### config.mk
export PLATFORM = ihp-sg13g2
export DESIGN_NAME = serial_sum_collect_flat
export DESIGN_NICKNAME = d
export VERILOG_FILES = /design/src/rtl/serial_sum_collect_pkg.sv /design/src/rtl/serial_sum_collect_if.sv /design/src/rtl/full_adder_bit.sv /design/src/rtl/serial_sum_collect.sv /design/src/flat_wrapper.sv
export SDC_FILE = /design/constraint.sdc
export NUM_CORES = 1
export LEC_CHECK = 0
export ABC_AREA = 1
export BUFFER_PORTS_ARGS = -buffer_cell sg13g2_buf_2
export CORE_AREA = 18 18 81 84
export DETAILED_ROUTE_END_ITERATION = 10
export DIE_AREA = 0 0 99 102
export GPL_ROUTABILITY_DRIVEN = 0
export SYNTH_ARGS = -nofsm -noshare
export SYNTH_HDL_FRONTEND = slang
export SYNTH_SLANG_ARGS = --single-unit
### constraint.sdc
create_clock -name clk -period 1.4 [get_ports clk]
set_input_delay 0.14 -clock clk [delete_from_list [all_inputs] [get_ports clk]]
set_output_delay 0.14 -clock clk [all_outputs]
set_load 0.005 [all_outputs]
### src/rtl/serial_sum_collect_pkg.sv
// Shared definitions for the serial adder/collector and the serializer stage.
package serial_sum_collect_pkg;

    localparam int unsigned DEFAULT_WIDTH = 4;

    typedef enum logic [1:0] {
        ST_IDLE = 2'd0,
        ST_ADD  = 2'd1,
        ST_DONE = 2'd2
    } state_t;

endpackage

### src/rtl/serial_sum_collect_if.sv
// Serial operand stream in, parallel result and status out.
interface serial_sum_collect_if
    import serial_sum_collect_pkg::*;
#(
    parameter int unsigned WIDTH = DEFAULT_WIDTH
);

    logic             start;
    logic             a_bit;
    logic             b_bit;
    logic             c_in;
    logic [WIDTH-1:0] sum;
    logic             cout;
    logic             done;
    logic             busy;

    modport master (
        output start, a_bit, b_bit, c_in,
        input  sum, cout, done, busy
    );

    modport slave (
        input  start, a_bit, b_bit, c_in,
        output sum, cout, done, busy
    );

endinterface

### src/rtl/full_adder_bit.sv
// One-bit full adder cell used by the serial adder.
module full_adder_bit (
    input  logic i_a,
    input  logic i_b,
    input  logic i_c,
    output logic o_sum_c,
    output logic o_carry_c
);

    // Sum and majority carry.
    assign o_sum_c   = i_a ^ i_b ^ i_c;
    assign o_carry_c = (i_a & i_b) | (i_a & i_c) | (i_b & i_c);

endmodule

### src/rtl/serial_sum_collect.sv
// Bit-serial adder: collects WIDTH LSB-first bit pairs and publishes the sum
// and final carry in one registered update, pulsing done for one cycle.
module serial_sum_collect
    import serial_sum_collect_pkg::*;
#(
    parameter int unsigned WIDTH = DEFAULT_WIDTH
)(
    input  logic              clk,
    input  logic              reset,
    serial_sum_collect_if.slave bus
);

    localparam int unsigned CNT_W = $clog2(WIDTH + 1);

    state_t             r_state;
    logic [CNT_W-1:0]   r_cnt;
    logic               r_carry;
    logic [WIDTH-1:0]   r_shreg;
    logic [WIDTH-1:0]   r_sum;
    logic               r_cout;
    logic               r_done;
    logic               r_busy;

    logic               w_carry_in;
    logic               w_s;
    logic               w_c;
    logic [WIDTH-1:0]   w_shreg_next;
    logic               w_shreg_lsb_unused;

    // The start cycle takes its carry from c_in; later bits use the stored carry.
    assign w_carry_in = (r_state == ST_ADD) ? r_carry : bus.c_in;

    full_adder_bit u_fa (
        .i_a       (bus.a_bit),
        .i_b       (bus.b_bit),
        .i_c       (w_carry_in),
        .o_sum_c   (w_s),
        .o_carry_c (w_c)
    );

    // New sum bit enters at the MSB; the old LSB falls off and is never needed.
    assign w_shreg_next       = {w_s, r_shreg[WIDTH-1:1]};
    assign w_shreg_lsb_unused = r_shreg[0];

    // Control FSM, datapath registers and registered outputs.
    always_ff @(posedge clk or negedge reset) begin
        if (!reset) begin
            r_state <= ST_IDLE;
            r_cnt   <= '0;
            r_carry <= 1'b0;
            r_shreg <= '0;
            r_sum   <= '0;
            r_cout  <= 1'b0;
            r_done  <= 1'b0;
            r_busy  <= 1'b0;
        end else begin
            case (r_state)
                ST_IDLE, ST_DONE: begin
                    r_done <= 1'b0;
                    if (bus.start) begin
                        r_carry <= w_c;
                        r_shreg <= w_shreg_next;
                        r_cnt   <= CNT_W'(1);
                        r_state <= ST_ADD;
                        r_busy  <= 1'b1;
                    end else begin
                        r_cnt   <= '0;
                        r_state <= ST_IDLE;
                        r_busy  <= 1'b0;
                    end
                end
                ST_ADD: begin
                    r_carry <= w_c;
                    r_shreg <= w_shreg_next;
                    r_cnt   <= r_cnt + CNT_W'(1);
                    // Last bit: publish result on the same edge it completes.
                    if (r_cnt == CNT_W'(WIDTH - 1)) begin
                        r_state <= ST_DONE;
                        r_sum   <= w_shreg_next;
                        r_cout  <= w_c;
                        r_done  <= 1'b1;
                        r_busy  <= 1'b0;
                    end
                end
                default: begin
                    r_state <= ST_IDLE;
                    r_done  <= 1'b0;
                    r_busy  <= 1'b0;
                end
            endcase
        end
    end

    assign bus.sum  = r_sum;
    assign bus.cout = r_cout;
    assign bus.done = r_done;
    assign bus.busy = r_busy;

endmodule

### src/flat_wrapper.sv
// flat-port wrapper written by rule: the top's interface ports become plain ports
module serial_sum_collect_flat import serial_sum_collect_pkg::*;
#(
    parameter int unsigned WIDTH = DEFAULT_WIDTH
)
  (clk, reset, bus_start, bus_a_bit, bus_b_bit, bus_c_in, bus_sum, bus_cout, bus_done, bus_busy);
  serial_sum_collect_if #(.WIDTH(WIDTH)) bus_i ();
  input  logic clk;
  input  logic reset;
  input wire logic [$bits(bus_i.start)-1:0] bus_start;
  input wire logic [$bits(bus_i.a_bit)-1:0] bus_a_bit;
  input wire logic [$bits(bus_i.b_bit)-1:0] bus_b_bit;
  input wire logic [$bits(bus_i.c_in)-1:0] bus_c_in;
  output wire logic [$bits(bus_i.sum)-1:0] bus_sum;
  output wire logic [$bits(bus_i.cout)-1:0] bus_cout;
  output wire logic [$bits(bus_i.done)-1:0] bus_done;
  output wire logic [$bits(bus_i.busy)-1:0] bus_busy;
  assign bus_i.start = bus_start;
  assign bus_i.a_bit = bus_a_bit;
  assign bus_i.b_bit = bus_b_bit;
  assign bus_i.c_in = bus_c_in;
  assign bus_sum = bus_i.sum;
  assign bus_cout = bus_i.cout;
  assign bus_done = bus_i.done;
  assign bus_busy = bus_i.busy;
  serial_sum_collect #(.WIDTH(WIDTH)) u_core (.clk(clk), .reset(reset), .bus(bus_i));
endmodule
Word-level counts from Yosys, hierarchy flattened

Index checks and enable logic that the tools add are counted.

Add/sub/neg operators: 1
Equal/unequal tests: 5
Mux-type cells: 15
Bitwise logic cells: 7
Reduce and logical (&&, ||, !) cells: 5

Operators by type and width:

| cell                | count |
|---|---|
| $mux 1              | 8 |
| $pmux 4 s2          | 1 |
| $pmux 3 s2          | 1 |
| $mux 4              | 1 |
| $ne 2x2->1 const B  | 2 |
| $pmux 1 s2          | 2 |
| $pmux 2 s2          | 1 |
| $reduce_and 2->1    | 2 |
| $add 3x1->3 const B | 1 |
| $and 1x1->1         | 3 |
| $eq 3x2->1 const B  | 1 |
| $eq 2x1->1 const B  | 1 |
| $eq 2x2->1 const B  | 1 |
| $logic_not 2->1     | 1 |
| $mux 2              | 1 |
| $or 1x1->1          | 2 |
| $reduce_bool 2->1   | 1 |
| $reduce_or 2->1     | 1 |
| $xor 1x1->1         | 2 |

Register bits after elaboration: 17

Logic depth before layout (Yosys ltp)

Depth in word-level cells: 7
Mapped depth: 10
Gate-level depth less buffers: 10

Hierarchy

A second synthesis with hierarchy kept.

Cell total of the unflattened synthesis: 71
Area total of the unflattened synthesis: 1157.6 um2

Modules (own cells, without submodules):

| module             | instances | cells an instance | area each (um2) |
|---|---|---|---|
| serial_sum_collect | 1         | 64                | 1094.1 |
| full_adder_bit     | 1         | 7                 | 63.5 |

Least setup slack after synthesis

No wires, ideal clock.

Path type: reg-to-reg
From: register u_core.r_state[0]
To: register u_core.r_cout, in the netlist u_core.bus.cout
Library setup time: 122 ps
Data arrival time: 668 ps
Setup slack: 610 ps
Cell stages (with the launch flop): 6
Path buffers: 0
Period minus slack after synthesis: 790 ps
Cells stage by stage: dfrbpq_1 > nand2_2 > inv_2 > nand2_2 > inv_4 > mux2_1

Cells in the longest elaborated chain, start to end: 5
Elaborated cells on any way between the ends: 7
Classes of those cells: eq/ne: 1; mux: 1; bitwise: 4; reduce/logical: 1

Ends and longest elaborated chain:

| item                     | RTL line                                           | source |
|---|---|---|
| start, declared          | serial_sum_collect.sv:15                           | `state_t r_state;` |
| start signal, assigned   | serial_sum_collect.sv:48                           | `r_state <= ST_IDLE;` |
| start signal, assigned   | serial_sum_collect.sv:64                           | `r_state <= ST_ADD;` |
| start signal, assigned   | serial_sum_collect.sv:68                           | `r_state <= ST_IDLE;` |
| $eq 2x1->1 (*)           | serial_sum_collect.sv:31, serial_sum_collect.sv:57 |  |
| $mux 1                   | serial_sum_collect.sv:31                           | `assign w_carry_in = (r_state == ST_ADD) ? r_carry : bus.c_in;` |
| $and 1x1->1              | full_adder_bit.sv:12                               | `assign o_carry_c = (i_a & i_b) \| (i_a & i_c) \| (i_b & i_c);` |
| $or 1x1->1 (2 in series) | full_adder_bit.sv:12                               |  |
| end signal, assigned     | serial_sum_collect.sv:80                           | `r_cout <= w_c;` |
| end, declared            | serial_sum_collect.sv:20                           | `logic r_cout;` |

Mark *: on every way between the ends. The rest lies on a longest branch, timed or not.
A chain may end at the register's enable or synchronous reset.

Worst setup path after layout

From: register u_core.r_state[0]
To: register u_core.r_sum[3], in the netlist u_core.bus.sum[3]

Cells in the longest elaborated chain, start to end: 3
Elaborated cells on any way between the ends: 4
Classes of those cells: eq/ne: 1; mux: 1; bitwise: 1; reduce/logical: 1

Ends and longest elaborated chain:

| item                 | RTL line                                           | source |
|---|---|---|
| $eq 2x1->1 (*)       | serial_sum_collect.sv:31, serial_sum_collect.sv:57 |  |
| $mux 1               | serial_sum_collect.sv:31                           |  |
| $xor 1x1->1          | full_adder_bit.sv:11                               | `assign o_sum_c = i_a ^ i_b ^ i_c;` |
| end signal, assigned | serial_sum_collect.sv:79                           | `r_sum <= w_shreg_next;` |
| end, declared        | serial_sum_collect.sv:19                           | `logic [WIDTH-1:0] r_sum;` |

Marks and branches as above.

==> impl_metrics.env <==
export IMPL_outcome="completed"
export IMPL_finalPower_mw=1.336
export IMPL_cts_root_buffer="sg13g2_buf_2"
export IMPL_max_cap_viol_count=0
export IMPL_post_dp_hpwl_um=1325
export IMPL_synthesis_nets=72
export IMPL_synth_warnings=1
export IMPL_synth_cell_types=14
export IMPL_largest_net_degree_at_the_start_of_global_routing=9
export IMPL_drc_violation_total_after_the_first_tritonroute_iteration=51
export IMPL_nNetsFinal=90
export IMPL_crit_fanout=6
export IMPL_place_port_buffers=12
export IMPL_grt_setup_unrepaired="false"
export IMPL_insertion_delay_ps=170
export IMPL_clock_tree_from_tritoncts="built"
export IMPL_min_path_type="input pin to async pin"
export IMPL_final_antenna_net_count=0
export IMPL_fmax_mhz=1118
export IMPL_final_setup_viol_count=0
export IMPL_die_area_um2=10100
export IMPL_globalRoute_totalOverflow=0
export IMPL_drt_metal2_wl_um=1020
export IMPL_wl_per_cell_um=20.74
export IMPL_slew_limit_fails=0
export IMPL_die_x_um=99
export IMPL_vias=467
export IMPL_detail_route_drc_violations=0
export IMPL_num_rows=17
export IMPL_clk_pin_slew_worst_paths_ps=70
export IMPL_ctsHtreeMaxLevel=1
export IMPL_start_kind="flop"
export IMPL_top_level_ports=13
export IMPL_pre_cts_ws_ps=521.0
export IMPL_critical_path_class="flop to flop"
export IMPL_syn_mean_instance_area_um2=17.43
export IMPL_fin_ws_ps=505.3
export IMPL_placed_cells_incl_taps=79
export IMPL_finalWorstPathRequiredPeriod_ps=894.7
export IMPL_power_density_nw_per_um2=1033
export IMPL_synthCells=66
export IMPL_critPathCaptureType="flop"
export IMPL_slew_at_the_pin_closest_to_its_max_slew_limit_ps=233.0
export IMPL_final_fill_count=266
export IMPL_cts_buffer_depth=2
export IMPL_fin_worst_skew_ps=1.506
export IMPL_drt_first_pass_iters=5
export IMPL_cts_made_buffers=3
export IMPL_initial_utilization_pct=28.69
export IMPL_tapCellCount=0
export IMPL_cts_resized=0
export IMPL_floorplan_core_area_um2=4010
export IMPL_post_cts_hold_buffer_count=0
export IMPL_grt_first_pass_wirelength_um=2822
export IMPL_fanout_violations=0
export IMPL_num_antenna_cells=0
export IMPL_die_height_um=102
export IMPL_ys_seq_elements=14
export IMPL_grt_antenna_before_repair=0
export IMPL_grt_use_total_pct=2.576
export IMPL_vias_per_cell=5.695
export IMPL_finalHoldViolCount=0
export IMPL_tns_ps=0
export IMPL_dr_wl_metal4_um=12
export IMPL_clock_sinks=14
export IMPL_worstPathArrival_ps=960
export IMPL_final_min_period_over_clock_period_pct=63.91
export IMPL_area_growth_syn_to_layout_pct=12.46
export IMPL_post_route_cells_drive_above_1_share_pct=32.93
export IMPL_post_layout_nonfiller_instances=82
export IMPL_total_leakage_power_nw=175.9
export IMPL_crit_required_ps=1460
export IMPL_register_area_share_after_synthesis_pct=59.62
export IMPL_relSlewSlack_pct=90.71
export IMPL_first_global_vias=464
export IMPL_worst_ir_drop_vdd_mv=3.318
export IMPL_cts_repair_timing_setup_buffer_count=0
export IMPL_routed_wl_um=1701
export IMPL_netlist_area_um2=1150
export IMPL_metal3_length_um=651
registers in the layout (all words and copies together), names as in the netlist:
register	flops
u_core.r_state	1
u_core.bus.done	1
u_core.bus.cout	1
u_core.bus.sum	4
u_core.r_carry	1
u_core.r_shreg	3
u_core.r_cnt	3
metrics by stage:
stage	cell area [um2]	utilization, %	hold WS, ps
after CTS	1294	32.26	192.9
after detailed placement	1266	31.58	276.4
after global routing	1294	32.26	183.5
after floorplan	1150	-	237.0
final	1294	32.26	192.6
after global placement	1266	31.58	275.1
Yosys cell counts:
cell	number	share of area, %
sg13g2_a21oi_1	1	0.79
sg13g2_nor2_2	2	1.9
sg13g2_o21ai_1	7	5.5
sg13g2_inv_2	1	0.63
sg13g2_nor2_1	1	0.63
sg13g2_mux2_1	3	4.7
sg13g2_inv_1	7	3.3
sg13g2_nand2_1	14	8.8
sg13g2_nand2_2	7	6.6
sg13g2_nor2b_1	1	0.79
sg13g2_nand2b_1	1	0.79
sg13g2_nand3_1	5	3.9
sg13g2_dfrbpq_1	14	60
sg13g2_inv_4	2	1.9
cell usage in the layout (no fill, tap or decap), drive strengths merged:
cell / instances
nand3: 5
inv: 10
a21oi: 1
nor2: 3
mux2: 3
dfrbpq: 14
nand2: 21
buf: 16
nor2b: 1
nand2b: 1
o21ai: 7
kinds of logic after synthesis:
| kind of cell | share of synthesized area, % |
|---|---|
| buffers and inverters | 5.836 |
| AOI/OAI and AO/OA | 6.309 |
| DFF | 59.62 |
| muxes | 4.732 |
| and+or+nand+nor | 23.50 |
where the power goes:
group          internal [mW]  switching (mW)
Clock                 0.0432          0.0767
Sequential             0.778          0.0692
Combinational          0.170           0.198
Total                  0.992           0.344
worst max-delay path, stage by stage, from the launching register on:
cell and delay [ps]:
sg13g2_dfrbpq_1 260, sg13g2_nand2_2 100, sg13g2_nand2_2 40, sg13g2_nand3_1 120, sg13g2_nand2_1 80, sg13g2_nand2_2 50
sg13g2_nand2_2 40, sg13g2_nand2_1 50, sg13g2_nand2_1 40
worst paths after layout:
check / slack [ps] / end / cells after the start / from
worst max-delay path: 510 / u_core.bus.sum[3] / 8 / u_core.r_state[0]
worst min-delay path: 190 / u_core.r_shreg[1] / 1 / reset
worst max register to register: 510 / u_core.bus.sum[3] / 8 / u_core.r_state[0]
worst min register to register: 290 / u_core.r_cnt[1] / 2 / u_core.r_cnt[1]
max in group asynchronous: 910 / u_core.bus.sum[0] / 2 / reset
min in group clk: 220 / u_core.r_shreg[3] / 5 / bus_a_bit
area by class of cell:
cell class / count / area, um2 / area share [%]
Sequential cell: 14 / 685.8 / 53.02
Multi-Input combinational cell: 42 / 397.4 / 30.72
Timing Repair Buffer: 13 / 116.1 / 8.976
Inverter: 10 / 67.13 / 5.189
Clock buffer: 3 / 27.22 / 2.104
routing by layer:
layer	share of wire, %	track usage [%]
Metal3	38	3.456
Metal5	1.0	0
Metal2	60	7.240
Metal4	0.71	0
(Power assumes the default switching activity.)
